### src/rtl/fir_channel_scheduler_pkg.sv
// Shared state encoding and width helpers for the FIR channel scheduler.
package fir_sched_pkg;

    typedef enum logic [2:0] {
        IDLE  = 3'd0,
        LOAD  = 3'd1,
        MAC   = 3'd2,
        DRAIN = 3'd3,
        DONE  = 3'd4
    } sched_state_t;

    // Channel-index width; a single channel still needs one select bit.
    function automatic int calc_ch_w(input int num_ch);
        return (num_ch > 1) ? $clog2(num_ch) : 1;
    endfunction

    // Coefficient-address width for a FIR_size-tap pass.
    function automatic int calc_addr_w(input int fir_size);
        return (fir_size > 1) ? $clog2(fir_size) : 1;
    endfunction

endpackage

### src/rtl/fir_channel_scheduler_rr_arbiter.sv
// Combinational round-robin arbiter: request vector + pointer -> one-hot grant.
// With FIR_SCHED_CH0_PRIO_EN defined, channel 0 wins outright and the rest rotate.
module fir_rr_arbiter
    import fir_sched_pkg::*;
#(
    parameter int NUM_CH = 4,
    parameter int CH_W   = calc_ch_w(NUM_CH)
) (
    input  logic [NUM_CH-1:0] req,
    input  logic [CH_W-1:0]   rr_ptr,
    output logic [NUM_CH-1:0] grant_oh,
    output logic [CH_W-1:0]   grant_idx,
    output logic              any_grant
);
    logic [NUM_CH-1:0] req_m_s;
    logic [CH_W-1:0]   cand_s;
    logic              take_s;

    // Scan channels starting at rr_ptr; the first requester found wins.
    always_comb begin
        req_m_s   = req;
        grant_oh  = '0;
        grant_idx = '0;
        any_grant = 1'b0;
        cand_s    = '0;
        take_s    = 1'b0;
`ifdef FIR_SCHED_CH0_PRIO_EN
        req_m_s[0] = 1'b0;
        if (req[0]) begin
            grant_oh[0] = 1'b1;
            any_grant   = 1'b1;
        end else begin
            for (int k = 0; k < NUM_CH; k++) begin
                cand_s              = CH_W'((int'(rr_ptr) + k) % NUM_CH);
                take_s              = !any_grant && req_m_s[cand_s];
                grant_oh[cand_s]    = grant_oh[cand_s] | take_s;
                grant_idx           = take_s ? cand_s : grant_idx;
                any_grant           = any_grant | take_s;
            end
        end
`else
        for (int k = 0; k < NUM_CH; k++) begin
            cand_s              = CH_W'((int'(rr_ptr) + k) % NUM_CH);
            take_s              = !any_grant && req_m_s[cand_s];
            grant_oh[cand_s]    = grant_oh[cand_s] | take_s;
            grant_idx           = take_s ? cand_s : grant_idx;
            any_grant           = any_grant | take_s;
        end
`endif
    end

endmodule

### src/rtl/fir_channel_scheduler.sv
// Shares one single-MAC FIR datapath between NUM_CH sample streams, one pass per sample.
// Optional build macro FIR_SCHED_CH0_PRIO_EN gives channel 0 strict priority.
module fir_channel_scheduler
    import fir_sched_pkg::*;
#(
    parameter int  NUM_CH      = 4,
    parameter int  InputWidth  = 16,
    parameter int  OutputWidth = 38,
    parameter int  FIR_size    = 64,
    localparam int CH_W        = calc_ch_w(NUM_CH),
    localparam int ADDR_W      = calc_addr_w(FIR_size)
) (
    input  logic                         clk,
    input  logic                         rst,
    input  logic [NUM_CH-1:0]            ch_valid,
    input  logic [NUM_CH*InputWidth-1:0] ch_data,
    output logic [NUM_CH-1:0]            ch_ready,
    output logic                         dp_shift_en,
    output logic [InputWidth-1:0]        dp_sample,
    output logic [CH_W-1:0]              dp_ch_sel,
    output logic                         dp_acc_clr,
    output logic                         dp_mac_en,
    output logic [ADDR_W-1:0]            dp_coef_addr,
    input  logic [OutputWidth-1:0]       dp_acc,
    output logic                         out_valid,
    output logic [CH_W-1:0]              out_ch,
    output logic [OutputWidth-1:0]       out_data
);
    localparam logic [ADDR_W-1:0] LAST_TAP = ADDR_W'(FIR_size - 1);
    localparam logic [CH_W-1:0]   LAST_CH  = CH_W'(NUM_CH - 1);

    sched_state_t            state_r;
    sched_state_t            state_next_s;
    logic [ADDR_W-1:0]       cnt_r;
    logic [ADDR_W-1:0]       cnt_next_s;
    logic [CH_W-1:0]         rr_ptr_r;
    logic [CH_W-1:0]         rr_next_s;
    logic [CH_W-1:0]         ch_sel_r;
    logic [InputWidth-1:0]   sample_r;
    logic                    shift_en_r;
    logic                    acc_clr_r;
    logic                    mac_en_r;
    logic                    out_valid_r;
    logic [CH_W-1:0]         out_ch_r;
    logic [OutputWidth-1:0]  out_data_r;

    logic [NUM_CH-1:0]       grant_oh_s;
    logic [CH_W-1:0]         grant_idx_s;
    logic                    any_grant_s;
    logic                    transfer_s;
    logic [InputWidth-1:0]   grant_sample_s;

    fir_rr_arbiter #(
        .NUM_CH (NUM_CH),
        .CH_W   (CH_W)
    ) u_arb (
        .req       (ch_valid),
        .rr_ptr    (rr_ptr_r),
        .grant_oh  (grant_oh_s),
        .grant_idx (grant_idx_s),
        .any_grant (any_grant_s)
    );

    // Accept only in IDLE and never while reset is held.
    always_comb begin
        transfer_s = 1'b0;
        ch_ready   = '0;
        if (rst && (state_r == IDLE) && any_grant_s) begin
            transfer_s = 1'b1;
            ch_ready   = grant_oh_s;
        end else begin
            transfer_s = 1'b0;
            ch_ready   = '0;
        end
    end

    // Select the granted channel's sample by masking each lane with its grant bit.
    always_comb begin
        grant_sample_s = '0;
        for (int k = 0; k < NUM_CH; k++) begin
            grant_sample_s = grant_sample_s
                           | (ch_data[k*InputWidth +: InputWidth] & {InputWidth{grant_oh_s[k]}});
        end
    end

    // Next-state and tap-counter logic for one shift/MAC/drain pass.
    always_comb begin
        state_next_s = state_r;
        cnt_next_s   = '0;
        case (state_r)
            IDLE: begin
                if (transfer_s) begin
                    state_next_s = LOAD;
                end else begin
                    state_next_s = IDLE;
                end
            end
            LOAD:  state_next_s = MAC;
            MAC: begin
                if (cnt_r == LAST_TAP) begin
                    state_next_s = DRAIN;
                    cnt_next_s   = '0;
                end else begin
                    state_next_s = MAC;
                    cnt_next_s   = cnt_r + ADDR_W'(1);
                end
            end
            DRAIN: state_next_s = DONE;
            DONE:  state_next_s = IDLE;
            default: begin
                state_next_s = IDLE;
                cnt_next_s   = '0;
            end
        endcase
    end

    // Pointer value that follows the channel currently being served.
    always_comb begin
        rr_next_s = '0;
        if (ch_sel_r == LAST_CH) begin
            rr_next_s = '0;
        end else begin
            rr_next_s = ch_sel_r + CH_W'(1);
        end
    end

    // State register and tap counter.
    always_ff @(posedge clk or negedge rst) begin
        if (!rst) begin
            state_r <= IDLE;
            cnt_r   <= '0;
        end else begin
            state_r <= state_next_s;
            cnt_r   <= cnt_next_s;
        end
    end

    // Datapath strobes registered from next state so they change only on clock edges.
    always_ff @(posedge clk or negedge rst) begin
        if (!rst) begin
            shift_en_r  <= 1'b0;
            acc_clr_r   <= 1'b0;
            mac_en_r    <= 1'b0;
            out_valid_r <= 1'b0;
            sample_r    <= '0;
        end else begin
            shift_en_r  <= (state_next_s == LOAD);
            acc_clr_r   <= (state_next_s == LOAD);
            mac_en_r    <= (state_next_s == MAC);
            out_valid_r <= (state_next_s == DONE);
            sample_r    <= transfer_s ? grant_sample_s : '0;
        end
    end

    // Channel bank select: held from LOAD through DONE, zero while idle.
    always_ff @(posedge clk or negedge rst) begin
        if (!rst) begin
            ch_sel_r <= '0;
        end else if (transfer_s) begin
            ch_sel_r <= grant_idx_s;
        end else if (state_r == DONE) begin
            ch_sel_r <= '0;
        end else begin
            ch_sel_r <= ch_sel_r;
        end
    end

    // The accumulator is final once DRAIN is reached; capture it for the DONE strobe.
    always_ff @(posedge clk or negedge rst) begin
        if (!rst) begin
            out_ch_r   <= '0;
            out_data_r <= '0;
        end else if (state_r == DRAIN) begin
            out_ch_r   <= ch_sel_r;
            out_data_r <= dp_acc;
        end else begin
            out_ch_r   <= out_ch_r;
            out_data_r <= out_data_r;
        end
    end

    // Round-robin pointer advances past the served channel at the end of each pass.
    always_ff @(posedge clk or negedge rst) begin
        if (!rst) begin
            rr_ptr_r <= '0;
        end else if (state_r == DONE) begin
`ifdef FIR_SCHED_CH0_PRIO_EN
            if (ch_sel_r != '0) begin
                rr_ptr_r <= rr_next_s;
            end else begin
                rr_ptr_r <= rr_ptr_r;
            end
`else
            rr_ptr_r <= rr_next_s;
`endif
        end else begin
            rr_ptr_r <= rr_ptr_r;
        end
    end

    assign dp_shift_en  = shift_en_r;
    assign dp_acc_clr   = acc_clr_r;
    assign dp_mac_en    = mac_en_r;
    assign dp_sample    = sample_r;
    assign dp_ch_sel    = ch_sel_r;
    assign dp_coef_addr = cnt_r;
    assign out_valid    = out_valid_r;
    assign out_ch       = out_ch_r;
    assign out_data     = out_data_r;

endmodule

### config.mk
export PLATFORM = ihp-sg13g2
export DESIGN_NAME = fir_channel_scheduler
export DESIGN_NICKNAME = d
export VERILOG_FILES = /design/src/rtl/fir_channel_scheduler_pkg.sv /design/src/rtl/fir_channel_scheduler_rr_arbiter.sv /design/src/rtl/fir_channel_scheduler.sv
export SDC_FILE = /design/constraint.sdc
export NUM_CORES = 1
export LEC_CHECK = 0
export ABC_AREA = 1
export BUFFER_PORTS_ARGS = -buffer_cell sg13g2_buf_2
export CAP_MARGIN = 20
export CORE_ASPECT_RATIO = 0.5
export CORE_MARGIN = 18
export CORE_UTILIZATION = 25
export CTS_BUF_LIST = sg13g2_buf_4 sg13g2_buf_8
export DETAILED_ROUTE_END_ITERATION = 16
export PLACE_DENSITY = 0.55
export SYNTH_ARGS = -nofsm -noshare
export SYNTH_HDL_FRONTEND = slang
export SYNTH_HIERARCHICAL = 1
export SYNTH_SLANG_ARGS = --single-unit
### constraint.sdc
create_clock -name clk -period 1.8 [get_ports clk]
set_clock_uncertainty 0.15 [all_clocks]
set_input_delay 0.36 -clock clk [delete_from_list [all_inputs] [get_ports clk]]
set_output_delay 0.36 -clock clk [all_outputs]
set_load 0.1 [all_outputs]
* Word level (Yosys, flattened, before mapping)
Cells that the tools add are included.
Word-level totals: flip-flop bits (word level) 72, latch bits 0, memory bits (writable) 0, bits in read-only memories 0, input port bits 108, logic and storage cells 103, memories 0
Operators by class: add/subtract/negate cells 5, $mul 0, div/mod/pow operators 0, magnitude comparators 8, equality and inequality tests 9, shift-type cells 0, mux-type cells 42, bitwise gates (word level) 15, reduce and logical (&&, ||, !) cells 14
Operators with widths (count):
- $and 16x16->16 | 4
- $or 16x16->16 | 3
- $bmux 1 s2 | 8
- $mux 16 | 1
- $mux 1 | 15
- $mux 2 | 7
- $bwmux 4 | 3
- $lt 2x3->1 const B | 4
- $mux 6 | 2
- $pmux 3 s4 | 1
- $eq 3x2->1 const B | 3
- $logic_and 1x1->1 | 9
- $demux 1 s2 | 4
- $ge 2x1->1 const B | 4
- $or 1x1->1 | 7
- $add 6x1->6 const B | 1
- $eq 3x1->1 const B | 2
- $eq 3x3->1 const B | 2
- $eq 6x6->1 const B | 1
- $add 2x1->2 const B | 2
- $add 2x2->2 const B | 2
- $and 4x4->4 | 1
- $mux 4 | 1
- $logic_not 1->1 | 3
- other kinds (3) | 3

* Depth between registers and ports, before layout
Gate-level depths: netlist (run 1).
depth in word-level cells 22, mapped depth 17, depth with buffers taken out 15

* Cells and area by module
The synthesis (run 1) kept the hierarchy.
By module, submodules not included:
- fir_channel_scheduler | instances 1, cells each 262, area each 5751.6 sq um
- fir_rr_arbiter | instances 1, cells each 71, area each 687.7 sq um

* Worst setup path before layout (run 1)
OpenSTA, ideal clock, no wires.
path type in2out, start input port ch_valid[2], end output port ch_ready[1], arrival time 1484 ps, required time 1290 ps, setup slack -194 ps, cell stages on the path 12, buffers on the path 2, cell sequence nor2_1 inv_1 nand2_2 nor2_1 a21oi_2 nand3_1 nand2_1 nand2_1 nand2_1 buf_2 buf_2 nor2b_2
On the way: cells in the longest elaborated chain, start to end 17, elaborated cells on any way between the ends 33
RTL lines:
- start, declared | RTL line fir_channel_scheduler.sv:15 | input logic [NUM_CH-1:0] ch_valid,
- $bmux 1 s2 | RTL line fir_channel_scheduler_rr_arbiter.sv:44 | take_s = !any_grant && req_m_s[cand_s];
- $mux 1 (not written as such) | RTL line fir_channel_scheduler_rr_arbiter.sv:44
- $or 1x1->1 | RTL line fir_channel_scheduler_rr_arbiter.sv:45 | grant_oh[cand_s] = grant_oh[cand_s] | take_s;
- $and 4x4->4 (no line)
- $bmux 1 s2 | RTL line fir_channel_scheduler_rr_arbiter.sv:45
- $mux 1 (not written as such) | RTL line fir_channel_scheduler_rr_arbiter.sv:45
- $or 1x1->1 | RTL line fir_channel_scheduler_rr_arbiter.sv:45
- $bwmux 4 | RTL line fir_channel_scheduler_rr_arbiter.sv:45
- [... 2 more ...]
- $or 1x1->1 | RTL line fir_channel_scheduler_rr_arbiter.sv:45
- $bwmux 4 | RTL line fir_channel_scheduler_rr_arbiter.sv:45
- $bmux 1 s2 | RTL line fir_channel_scheduler_rr_arbiter.sv:45
- $mux 1 (not written as such) | RTL line fir_channel_scheduler_rr_arbiter.sv:45
- $or 1x1->1 | RTL line fir_channel_scheduler_rr_arbiter.sv:45
- $bwmux 4 * | RTL line fir_channel_scheduler_rr_arbiter.sv:45
- net grant_oh_s[1] | RTL line fir_channel_scheduler.sv:47 | logic [NUM_CH-1:0] grant_oh_s;
- $mux 4 * | RTL line fir_channel_scheduler.sv:68 | if (rst && (state_r == IDLE) && any_grant_s) begin
- end, declared | RTL line fir_channel_scheduler.sv:17 | output logic [NUM_CH-1:0] ch_ready,
The timed path passes the listed nets; every way through them passes the cells marked *. The select of a mux whose other input is x is not followed.

* Final worst setup path (run 1)
start register rr_ptr_r[0], end output port ch_ready[2]
On the way: cells in the longest elaborated chain, start to end 18, elaborated cells on any way between the ends 58
RTL lines:
- start, declared | RTL line fir_channel_scheduler.sv:36 | logic [CH_W-1:0] rr_ptr_r;
- start signal, assigned | RTL line fir_channel_scheduler.sv:194 | rr_ptr_r <= rr_next_s;
- start signal, assigned | RTL line fir_channel_scheduler.sv:197 | rr_ptr_r <= rr_ptr_r;
- $lt 2x3->1 (not written as such) / $ge 2x1->1 (equally long branches) | RTL line fir_channel_scheduler_rr_arbiter.sv:45
- $logic_and 1x1->1 (not written as such) | RTL line fir_channel_scheduler_rr_arbiter.sv:45
- $mux 1 (not written as such) | RTL line fir_channel_scheduler_rr_arbiter.sv:45
- $demux 1 s2 | RTL line fir_channel_scheduler_rr_arbiter.sv:45
- $and 4x4->4 (no line)
- $bmux 1 s2 | RTL line fir_channel_scheduler_rr_arbiter.sv:45
- $mux 1 (not written as such) | RTL line fir_channel_scheduler_rr_arbiter.sv:45
- $or 1x1->1 | RTL line fir_channel_scheduler_rr_arbiter.sv:45
- [... 3 more ...]
- $or 1x1->1 | RTL line fir_channel_scheduler_rr_arbiter.sv:45
- $bwmux 4 | RTL line fir_channel_scheduler_rr_arbiter.sv:45
- $bmux 1 s2 | RTL line fir_channel_scheduler_rr_arbiter.sv:45
- $mux 1 (not written as such) | RTL line fir_channel_scheduler_rr_arbiter.sv:45
- $or 1x1->1 | RTL line fir_channel_scheduler_rr_arbiter.sv:45
- $bwmux 4 * | RTL line fir_channel_scheduler_rr_arbiter.sv:45
- net grant_oh_s[2] | RTL line fir_channel_scheduler.sv:47
- $mux 4 * | RTL line fir_channel_scheduler.sv:68
Marks and branches as above.

==> summary.txt, run 1 <==
Outcome
  • Outcome: complete, but fails checks
  • Failing checks: fanout limit, setup timing

Detailed routing
  • Detail Route Antenna Nets: 0
  • Routed wire length: approximately 17000 um
  • DRC viols: 0
  • 1st-pass router iterations: 4
  • WL Metal2: roughly 11000 um
  • Vias/cell: around 5.2
  • Metal3 wire len: about 5100 um
  • Metal4 wire length: 370 um
  • Per-cell routed wire length: 27.78 um
  • DR iter-0 viols: 123
  • Via count: 3109

Floorplan
  • Area of the core: ~25000 um2
  • Starting Density: between 20% and 30%
  • Cell Rows: 29
  • Die area: around 39000 um2
  • Die height: between 100 and 150 um
  • Die X: approximately 260 um
  • Tap cell count: 0
  • I/O pin count: 180

Cells and area
  • Area grow syn2layout: 39.08%
  • Post-route insts no fill: 594
  • Final net count: ~700
  • Share of layout cells above drive strength 1: a little under half
  • N_diodes: 0

Clock network
  • CTS buffer count: 17
  • Clock Sinks: 71
  • # hold bufs at CTS: 0
  • H-tree depth: 4
  • CTS Root Cell: buf_8
  • Clock Path Buffers: 2
  • CTS tree: done
  • Clock latency on the worst-skew pair: between 0.2 and 0.25 ns
  • Reg clk slew, reported paths: ~0.030 ns

Synthesis
  • Top cells by area, synth: dfrbpq_1, mux2_1, nand2_1
  • Syn Nets: about 440
  • Yosys cell types: 28
  • Mean Syn Cell Area: roughly 19 um2
  • Most frequent cells after synthesis: dfrbpq_1, nand2_1, mux2_1
  • Yosys top cell area share: around 54%
  • Synthesized instance count: 333
  • Synth Warn #: 4
  • Most common cell in the netlist: dfrbpq_1
  • Sequential area share after synthesis: 54.02%
  • Top_reg_cell synth: dfrbpq_1
  • Synth Register Bits: a little over 70
  • Yosys top cell by area: dfrbpq_1
  • Mapped Area: about 6400 um2

Pwr
  • Total power draw: ~3.5 mW
  • Power per Cell Area: a little under 400 nW/um2
  • Peak supply drop: between 4 and 5 mV
  • Lkg Pwr: 1048 nW

STA
  • Fin. Hold Viols: 0
  • Crit path time final: 1.916 ns
  • Final Setup Violations: 4
  • Fmax: approximately 520 MHz
  • Worst-Margin Slew: approximately 0.27 ns
  • Period utilization: 106.5%
  • Slew Viols, Final: 0
  • RSZ-0062 raised after global routing: true
  • Worst Slack Setup Final: -0.1162 ns
  • Max-fanout violation count: 1
  • Slew Limit Headroom: a little under 90%

Critical path
  • Crit-path cells: buf_2 > nor2_2 > nand2b_2 > nand2_2 > nor2b_2 > nand3_1 > nand2_1 > nand2_2 > nand2_2 > nor2b_2 > buf_16
  • CP Launch Type: flop
  • Most frequent CP cell: nand2_2
  • R2R Setup Slk: ~0.030 ns
  • Data arrival time of the critical path: ~1.4 ns
  • CP max FO: 7
  • Reg-to-reg endpoint: dp_sample[3]
  • R2r worst-path depth: 18
  • Setup CP Type: flop to primary output
  • Critical Path Start: rr_ptr_r[0]
  • CP Capture Type: primary output
  • R2R Path Start: rr_ptr_r[0]
  • CP endpoint: ch_ready[2]
  • Slowest cell on crit path: dfrbpq_2
  • Worst path max stage delay: about 0.23 ns
  • CP required: around 1.3 ns

Placed design
  • Hpwl dp: roughly 14000 um
  • GPL Wtd Cong: 0.4505
  • Placed Cells: 553
  • Port-buffer cells: 179

Global routing
  • Total Routing Usage GR: under 10%
  • Initial antenna violation count: 0
  • Overflow after GRT: 0
  • Largest net degree at the start of global routing: 17
  • First-pass GRT wire length: around 24000 um
  • Vias in the first global route: 3316

Run
  • Maxcap violations: 0

Hold path
  • Hold Crit Class: flop to flop
[metal layers]
| layer | GRT usage (%) | vias to the layer above | share of wire, % |
|---|---|---|---|
| Metal5 | 0 | - | 0 |
| Metal4 | 0 | 0 | 2.2 |
| Metal3 | 6.785 | 45 | 31 |
| Metal2 | 16.34 | 1379 | 67 |
| Metal1 | - | 1685 | - |
[stage by stage]
step           hold slack (ns)  cell area [um2]  util [%]  setup slack, ns  TNS [ns]
5_1_grt                 0.1472             8956     36.06          -0.2456    -2.016
6_report                0.1412             8956     36.06          -0.1162   -0.4450
2_1_floorplan           0.1507             6521         -          -0.1486   -0.4545
3_5_place_dp            0.1320             8265     33.28         -0.01924  -0.05781
3_3_place_gp            0.1250             8265     33.28         -0.01587  -0.07245
4_1_cts                 0.1416             8845     35.62          -0.1355   -0.5215
[flip-flops by register name, indices dropped and copies added, names as in the netlist]
register	cells
out_ch	2
dp_sample	16
out_valid	1
dp_ch_sel	2
out_data	38
dp_mac_en	1
dp_acc_clr	1
dp_coef_addr	6
state_r	2
rr_ptr_r	2
[kinds of logic after synthesis]
logic type / share of synthesized area, %
flops: 54.02
buf+inv: 10.26
xor+xnor: 0.6762
compound gates: 7.777
simple gates: 16.57
mux: 10.71
[how the worst min path moves through the flow]
stage | start | end | slack (ns) | cells after the start
6_report | dp_coef_addr[0] | dp_coef_addr[0] | 0.14 | 1
5_1_grt | dp_acc[35] | out_data[35] | 0.15 | 2
4_1_cts | dp_coef_addr[0] | dp_coef_addr[0] | 0.14 | 1
3_5_place_dp | dp_coef_addr[0] | dp_coef_addr[0] | 0.13 | 1
3_3_place_gp | dp_coef_addr[0] | dp_coef_addr[0] | 0.13 | 1
2_1_floorplan | rr_ptr_r[1] | rr_ptr_r[1] | 0.15 | 2
[report_power, final]
group,switching [mW],internal (mW)
Sequential,0,2.12
Clock,0.454,0.711
Combinational,0.0965,0.106
Total,0.551,2.94
[final cells by class]
class	instances	area (um2)
Multi-Input combinational cell	208	2384
Timing Repair Buffer	247	2379
Fill cell	1614	15880
Clock inverter	15	81.65
Sequential cell	71	3480
Clock buffer	17	401.0
Inverter	36	230.4
[what timing repair did]
item | CTS | global route
gates resized for setup | 10 | 20
setup buffers | 7 | 2
pin swaps | 6 | 7
setup endpoints to repair | 4 | 20
[cells in the final DEF (no fill, tap or decap), types with 5 or more instances in the layout]
master	count
mux2_1	38
nand3_1	12
a221oi_1	16
inv_2	6
buf_1	53
buf_2	182
dfrbpq_1	70
nor3_1	5
inv_1	42
nor2_1	13
nand2_2	23
o21ai_1	21
buf_8	22
nand2_1	32
a21oi_1	7
nor2_2	24
[worst max-delay path, delay by kind of cell, from the launching register on]
kind,cells,cell delay (ns)
AND/OR/NAND/NOR,9,0.74
buffers and inverters,2,0.22
flip-flops,1,0.23
(Power assumes the default switching activity.)
==> run 2: changes to the inputs <==
- PLACE_DENSITY: 0.55 -> 0.47
==> run 2 against run 1 <==
Compared with the run above:
- the flow still finishes with violations (fanout limit, setup timing)
- critical path depth up 1
- sequential power about the same
- die area unchanged
- non-clock buffer count up 10
- worst setup slack got worse by 0.051 ns
- highest routed layer unchanged
- first-iteration DRC count shrank 11%
- sequential cell count did not move
- total power fell by 0.52%
- clock power about the same
- combinational power grew 4%
- cell area increased by 0.41%
- count of clock-buffer cells in the layout did not move
==> summary.txt, run 2 (synthesis gave the netlist of run 1 again) <==
Detailed routing
  • Per-cell routed wire length: 28.49 um (was 27.78 um)
  • DRC viols: 0 (unchanged)
  • DR iter-0 viols: 110 (was 123)
  • Via count: 3111 (was 3109)
  • Vias/cell: 5.202 (was 5.234)
  • Routed wire length: 17040 um (was 16500 um)
  • 1st-pass router iterations: 4 (unchanged)
  • Detail Route Antenna Nets: 0 (unchanged)

Cells and area
  • Post-route insts no fill: 598 (was 594)
  • Post-route core utilization: 36.21% (was 36.06%)
  • Post-route cell area: 8992 um2 (was 8956 um2)
  • Area grow syn2layout: 39.65% (was 39.08%)
  • N_diodes: 0 (unchanged)
  • Share of layout cells above drive strength 1: 45.48% (was 46.46%)
  • Max reg flops: 38 (unchanged)
  • Fill cell count: 1619 (was 1614)
  • Commonest non-fill, non-tap cell in the layout: buf_2 (unchanged)
  • Commonest cells after routing, fill and taps aside: buf_2, dfrbpq_1, buf_1 (unchanged)
  • Final net count: 699 (was 689)

Floorplan
  • Cell Rows: 29 (unchanged)
  • Tap cell count: 0 (unchanged)
  • Area of the core: 24840 um2 (unchanged)
  • Starting Density: 25.93% (unchanged)
  • Die height: 149.5 um (unchanged)
  • Die X: 263.0 um (unchanged)
  • Die area: 39310 um2 (unchanged)
  • I/O pin count: 180 (unchanged)

Global routing
  • Vias in the first global route: 3284 (was 3316)
  • First-pass GRT wire length: 24570 um (was 24100 um)
  • Largest net degree at the start of global routing: 17 (unchanged)
  • Total Routing Usage GR: 5.607% (was 5.474%)
  • Overflow after GRT: 0 (unchanged)
  • Initial antenna violation count: 0 (unchanged)

Critical path
  • Critical Path Start: rr_ptr_r[0] (unchanged)
  • CP Capture Type: primary output (unchanged)
  • Data arrival time of the critical path: 1.46 ns (was 1.41 ns)
  • CP Launch Type: flop (unchanged)
  • CP required: 1.29 ns (about the same)
  • R2r worst-path depth: 20 (was 18)
  • CP max FO: 6 (was 7)
  • Reg-to-reg endpoint: dp_ch_sel[1] (was dp_sample[3])
  • R2R Setup Slk: -0.09 ns (was 0.03 ns)
  • R2R Path Start: rr_ptr_r[0] (unchanged)
  • Setup CP Type: flop to primary output (unchanged)

Outcome
  • Outcome: complete, but fails checks (unchanged)
  • Failing checks: fanout limit, setup timing (unchanged)

Clock network
  • CTS buffer count: 17 (unchanged)
  • Clock latency on the worst-skew pair: 0.22 ns (about the same)
  • H-tree depth: 4 (unchanged)
  • CTS Root Cell: buf_8 (unchanged)
  • Clock Path Buffers: 2 (unchanged)
  • Clock Sinks: 71 (unchanged)
  • CTS tree: done (unchanged)
  • Reg clk slew, reported paths: 0.03 ns (about the same)

STA
  • RSZ-0062 raised after global routing: true (unchanged)
  • Max-fanout violation count: 1 (unchanged)
  • Worst-Margin Slew: 0.2421 ns (was 0.2679 ns)
  • Fmax: 508.2 MHz (was 521.9 MHz)
  • Worst Slack Setup Final: -0.1676 ns (was -0.1162 ns)
  • Period utilization: 109.3% (was 106.5%)
  • Slew Viols, Final: 0 (unchanged)
  • Crit path time final: 1.968 ns (was 1.916 ns)
  • Fin. Hold Viols: 0 (unchanged)
  • Slew Limit Headroom: 90.35% (was 89.32%)
  • Final Setup Violations: 5 (was 4)

Placed design
  • Placed Cells: 545 (was 553)
  • Placed Area: 8226 um2 (was 8265 um2)
  • Hpwl dp: 14100 um (was 13770 um)
  • Port-buffer cells: 179 (unchanged)
  • GPL Wtd Cong: 0.4688 (was 0.4505)

Hold path
  • Hold_sp: dp_coef_addr[0] (unchanged)
  • Hold Crit Class: flop to flop (unchanged)
  • Hold Path Depth: 1 (unchanged)
  • Hold Crit Endpoint: dp_coef_addr[0] (unchanged)

Pwr
  • Lkg Pwr: 1045 nW (was 1048 nW)
  • Peak supply drop: 15.01 mV (was 4.276 mV)
  • Power per Cell Area: 386.1 nW/um2 (was 389.7 nW/um2)

Run
  • Maxcap violations: 0 (unchanged)
## run 2: cell count changes in the layout (fill, tap and decap cells not counted), sizes merged
cell / before / now
buf: 264 / 274
inv: 51 / 45
## run 2: how the worst max path moves through the flow
stage and end:
2_1_floorplan ch_ready[1], 6_report ch_ready[2], 3_3_place_gp ch_ready[2], 4_1_cts ch_ready[1], 5_1_grt ch_ready[2], 3_5_place_dp ch_ready[1]
## run 2: timing repair
item | CTS | global route
gates cloned | 0 | 0
pin swaps | 3 | 15
gates resized for setup | 3 | 23
setup buffers | 15 | 13
hold buffers | 0 | 0
endpoints found under the setup margin | 4 | 21
## run 2: metal layers
metal	routed length, um	share of wire (%)	GRT usage (%)	vias to the layer above
Metal5	0	0	0	-
Metal4	170	1.0	0	0
Metal3	5819	34	7.581	44
Metal2	11050	65	15.91	1379
Metal1	-	-	-	1688
## run 2: final cells by class
class | instances | area [um2] | share of cell area, %
multi-input combinational | 208 | 2362 | 26.27
timing repair buffer | 257 | 2471 | 27.48
sequential | 71 | 3482 | 38.72
inverter | 36 | 226.8 | 2.522
clock buffer | 17 | 401.0 | 4.459
clock inverter | 9 | 48.99 | 0.5448
## run 2: per-stage QoR
step	total power, mW	setup TNS (ns)	hold WS, ns	setup slack [ns]
floorplan	2.211	-0.4545	0.1507	-0.1486
global placement	2.332	-0.09031	0.1296	-0.02050
detailed placement	2.334	-0.1826	0.1308	-0.02226
CTS	3.491	-0.7134	0.1407	-0.1580
global route	3.594	-1.832	0.1525	-0.2853
finish	3.472	-0.7078	0.1397	-0.1676
## run 2: critical path, cell delays in order (launching register included)
cell,delay (ns)
dfrbpq_2,0.23
buf_8,0.10
xor2_1,0.11
nand2_2,0.06
nand2_2,0.09
nor2b_2,0.09
nand3_1,0.09
buf_1,0.10
nand2_2,0.04
nand2_2,0.05
nand2_2,0.03
nor2b_2,0.14
buf_16,0.11
## run 2: report_power, final
part / internal (mW) / switching (mW)
Combinational: 0.111 / 0.100
Clock: 0.701 / 0.437
Sequential: 2.12 / 0
Total: 2.93 / 0.537
==> run 3: changes to the inputs <==
- clock period: 1.8 -> 1.95 ns (I/O delays scaled with it)
==> run 3 against run 2 <==
Compared with the run above:
- the run still ends with fanout limit, setup timing unresolved
- count of clock-buffer cells in the layout stayed put
- sequential cell count did not move
- core utilization down 0.29 points
- critical path depth up 1
- non-clock buffer count fell by 3
- sequential share of layout area is 0.29 points higher
- wire length grew 2.5%
- worst setup slack gained 0.098 ns
- combinational power decreased by 14%
- total power is 8.2% lower
- cell area down 0.81%
- largest power group unchanged
==> summary.txt, run 3 (synthesis gave the netlist of run 1 again) <==
Outcome
  • Outcome: complete, but fails checks (unchanged)
  • Failing checks: fanout limit, setup timing (unchanged)

Detailed routing
  • Vias/cell: 5.266 (was 5.202)
  • DR iter-0 viols: 99 (was 110)
  • Detail Route Antenna Nets: 0 (unchanged)
  • DRC viols: 0 (unchanged)
  • Per-cell routed wire length: 29.35 um (was 28.49 um)
  • Routed wire length: 17460 um (was 17040 um)
  • Via count: 3133 (was 3111)
  • 1st-pass router iterations: 4 (unchanged)

Critical path
  • Setup CP Type: flop to primary output (unchanged)
  • WP buf/inv: 4 (was 3)
  • Critical Path Start: rr_ptr_r[0] (unchanged)
  • Data arrival time of the critical path: 1.48 ns (was 1.46 ns)
  • CP Capture Type: primary output (unchanged)
  • CP Launch Type: flop (unchanged)
  • Worst path max stage delay: 0.20 ns (was 0.23 ns)
  • Most frequent CP cell: nand2_2 (unchanged)
  • Crit-path cells: buf_2 > buf_8 > nand2_1 > nand2_2 > nand2_2 > nand2_2 > inv_2 > nand3_1 > nand2_2 > nand2_2 > nand2_2 > nor2b_2 > buf_16 (was buf_8 > xor2_1 > nand2_2 > nand2_2 > nor2b_2 > nand3_1 > buf_1 > nand2_2 > nand2_2 > nand2_2 > nor2b_2 > buf_16)
  • Slowest cell on crit path: dfrbpq_2 (unchanged)
  • Worst path top cell family by delay: simple AND/OR/NAND/NOR gates (unchanged)
  • R2R Path Start: rr_ptr_r[0] (unchanged)
  • CP required: 1.41 ns (was 1.29 ns)
  • CP max FO: 5 (was 6)

Cells and area
  • Commonest cells after routing, fill and taps aside: buf_2, dfrbpq_1, buf_1 (unchanged)
  • Fill cell count: 1645 (was 1619)
  • Post-route cell area: 8920 um2 (was 8992 um2)
  • Multi-input logic area: 2380 um2 (was 2362 um2)
  • Commonest non-fill, non-tap cell in the layout: buf_2 (unchanged)
  • Area grow syn2layout: 38.52% (was 39.65%)
  • N_diodes: 0 (unchanged)
  • Reg area: 3480 um2 (was 3482 um2)
  • Post-route insts no fill: 595 (was 598)
  • Final net count: 696 (was 699)
  • Share of layout cells above drive strength 1: 45.21% (was 45.48%)
  • Max reg flops: 38 (unchanged)

Clock network
  • CTS tree: done (unchanged)
  • Clock Path Buffers: 2 (unchanged)
  • Clock latency on the worst-skew pair: 0.22 ns (about the same)
  • # hold bufs at CTS: 0 (unchanged)
  • H-tree depth: 4 (unchanged)
  • CTS buffer count: 17 (unchanged)
  • Reg clk slew, reported paths: 0.03 ns (about the same)
  • Clock Sinks: 71 (unchanged)
  • CTS Root Cell: buf_8 (unchanged)

Run
  • Maxcap violations: 0 (unchanged)

Placed design
  • Hpwl dp: 14180 um (was 14100 um)
  • Worst slack, placed: 0.01060 ns (was -0.02226 ns)
  • Placed Cells: 536 (was 545)
  • Port-buffer cells: 179 (unchanged)
  • GPL Wtd Cong: 0.4786 (was 0.4688)
  • Placed Area: 8101 um2 (was 8226 um2)

STA
  • Fin. Hold Viols: 0 (unchanged)
  • Slew Limit Headroom: 88.99% (was 90.35%)
  • RSZ-0062 raised after global routing: true (unchanged)
  • Slew Viols, Final: 0 (unchanged)
  • Max-fanout violation count: 1 (unchanged)
  • Worst Slack Setup Final: -0.06967 ns (was -0.1676 ns)
  • Final Setup Violations: 4 (was 5)
  • Crit path time final: just over 2 ns
  • Hold WS: 0.1419 ns (was 0.1397 ns)
  • Period utilization: 103.6%
  • Fmax: approximately 500 MHz
  • Worst-Margin Slew: 0.2761 ns (was 0.2421 ns)

Pwr
  • Lkg Pwr: 1043 nW (was 1045 nW)
  • Peak supply drop: 5.327 mV (was 15.01 mV)
  • Power per Cell Area: 357.4 nW/um2 (was 386.1 nW/um2)

Global routing
  • First-pass GRT wire length: 25390 um (was 24570 um)
  • Overflow after GRT: 0 (unchanged)
  • Total Routing Usage GR: 5.846% (was 5.607%)
  • Largest net degree at the start of global routing: 17 (unchanged)
  • Initial antenna violation count: 0 (unchanged)
  • Vias in the first global route: 3412 (was 3284)

Floorplan
  • Die X: 263.0 um (unchanged)
  • Starting Density: 25.93% (unchanged)
  • I/O pin count: 180 (unchanged)
  • Area of the core: 24840 um2 (unchanged)
  • Tap cell count: 0 (unchanged)
  • Die area: 39310 um2 (unchanged)
  • Cell Rows: 29 (unchanged)
  • Die height: 149.5 um (unchanged)

Hold path
  • Hold_sp: dp_coef_addr[0] (unchanged)
  • Hold Crit Class: flop to flop (unchanged)
-- run 3: layout make-up --
cell class / instances / share of cell area, %
flip-flops and latches: 71 / 39.02
multi-input cells: 208 / 26.69
repair buffers: 254 / 26.69
clock buffers: 17 / 4.496
inverters: 36 / 2.563
clock inverters: 9 / 0.5492
-- run 3: layer usage --
layer	routed length (um)	share of wire, %	global-route usage [%]
Metal5	0	0	0
Metal4	321	1.8	0.1595
Metal3	5961	34	7.737
Metal2	11180	64	16.65
-- run 3: path summary, 6_finish.rpt --
kind                                    to  slack, ns  cells past startpoint
max                            ch_ready[3]      -0.07                     13
min reg2reg                dp_coef_addr[0]       0.14                      1
max reg2reg                   dp_ch_sel[1]       0.03                     23
max in group asynchronous        out_ch[0]       0.61                      5
min in group asynchronous     dp_sample[6]       0.25                      1
min                        dp_coef_addr[0]       0.14                      1
-- run 3: report_power, final --
group | total [mW] | switching [mW] | internal, mW
clock network | 1.05 | 0.400 | 0.647
logic | 0.181 | 0.0897 | 0.0915
registers | 1.96 | 0 | 1.96
-- run 3: worst register-to-register path, stage by stage (launching register included) --
cell and delay (ns):
dfrbpq_2 0.20, buf_8 0.09, inv_8 0.03, nand2_2 0.03
nand2_2 0.06, nand2_2 0.05, buf_1 0.07, buf_1 0.06
buf_1 0.06, buf_1 0.06, buf_1 0.06, buf_2 0.07
buf_1 0.06, buf_1 0.07, buf_1 0.06, buf_1 0.06
buf_1 0.06, buf_1 0.07, buf_1 0.07, buf_1 0.06
nand2b_1 0.07, nand4_1 0.13, nand2_1 0.07, o21ai_1 0.04
-- run 3: timing repair --
item / CTS / global route
endpoints found under the hold margin: 0 / 0
pin swaps: 8 / 16
setup buffers: 31 / 9
setup endpoints to repair: 4 / 21
resized for setup: 18 / 14
-- run 3: stage by stage --
step | setup TNS, ns | power [mW] | utilization, %
3_3_place_gp | 0 | 2.148 | 32.62
2_1_floorplan | -0.1727 | 2.038 | -
4_1_cts | -0.08902 | 3.221 | 35.63
6_report | -0.1922 | 3.188 | 35.91
5_1_grt | -2.143 | 3.303 | 35.91
3_5_place_dp | 0 | 2.148 | 32.62
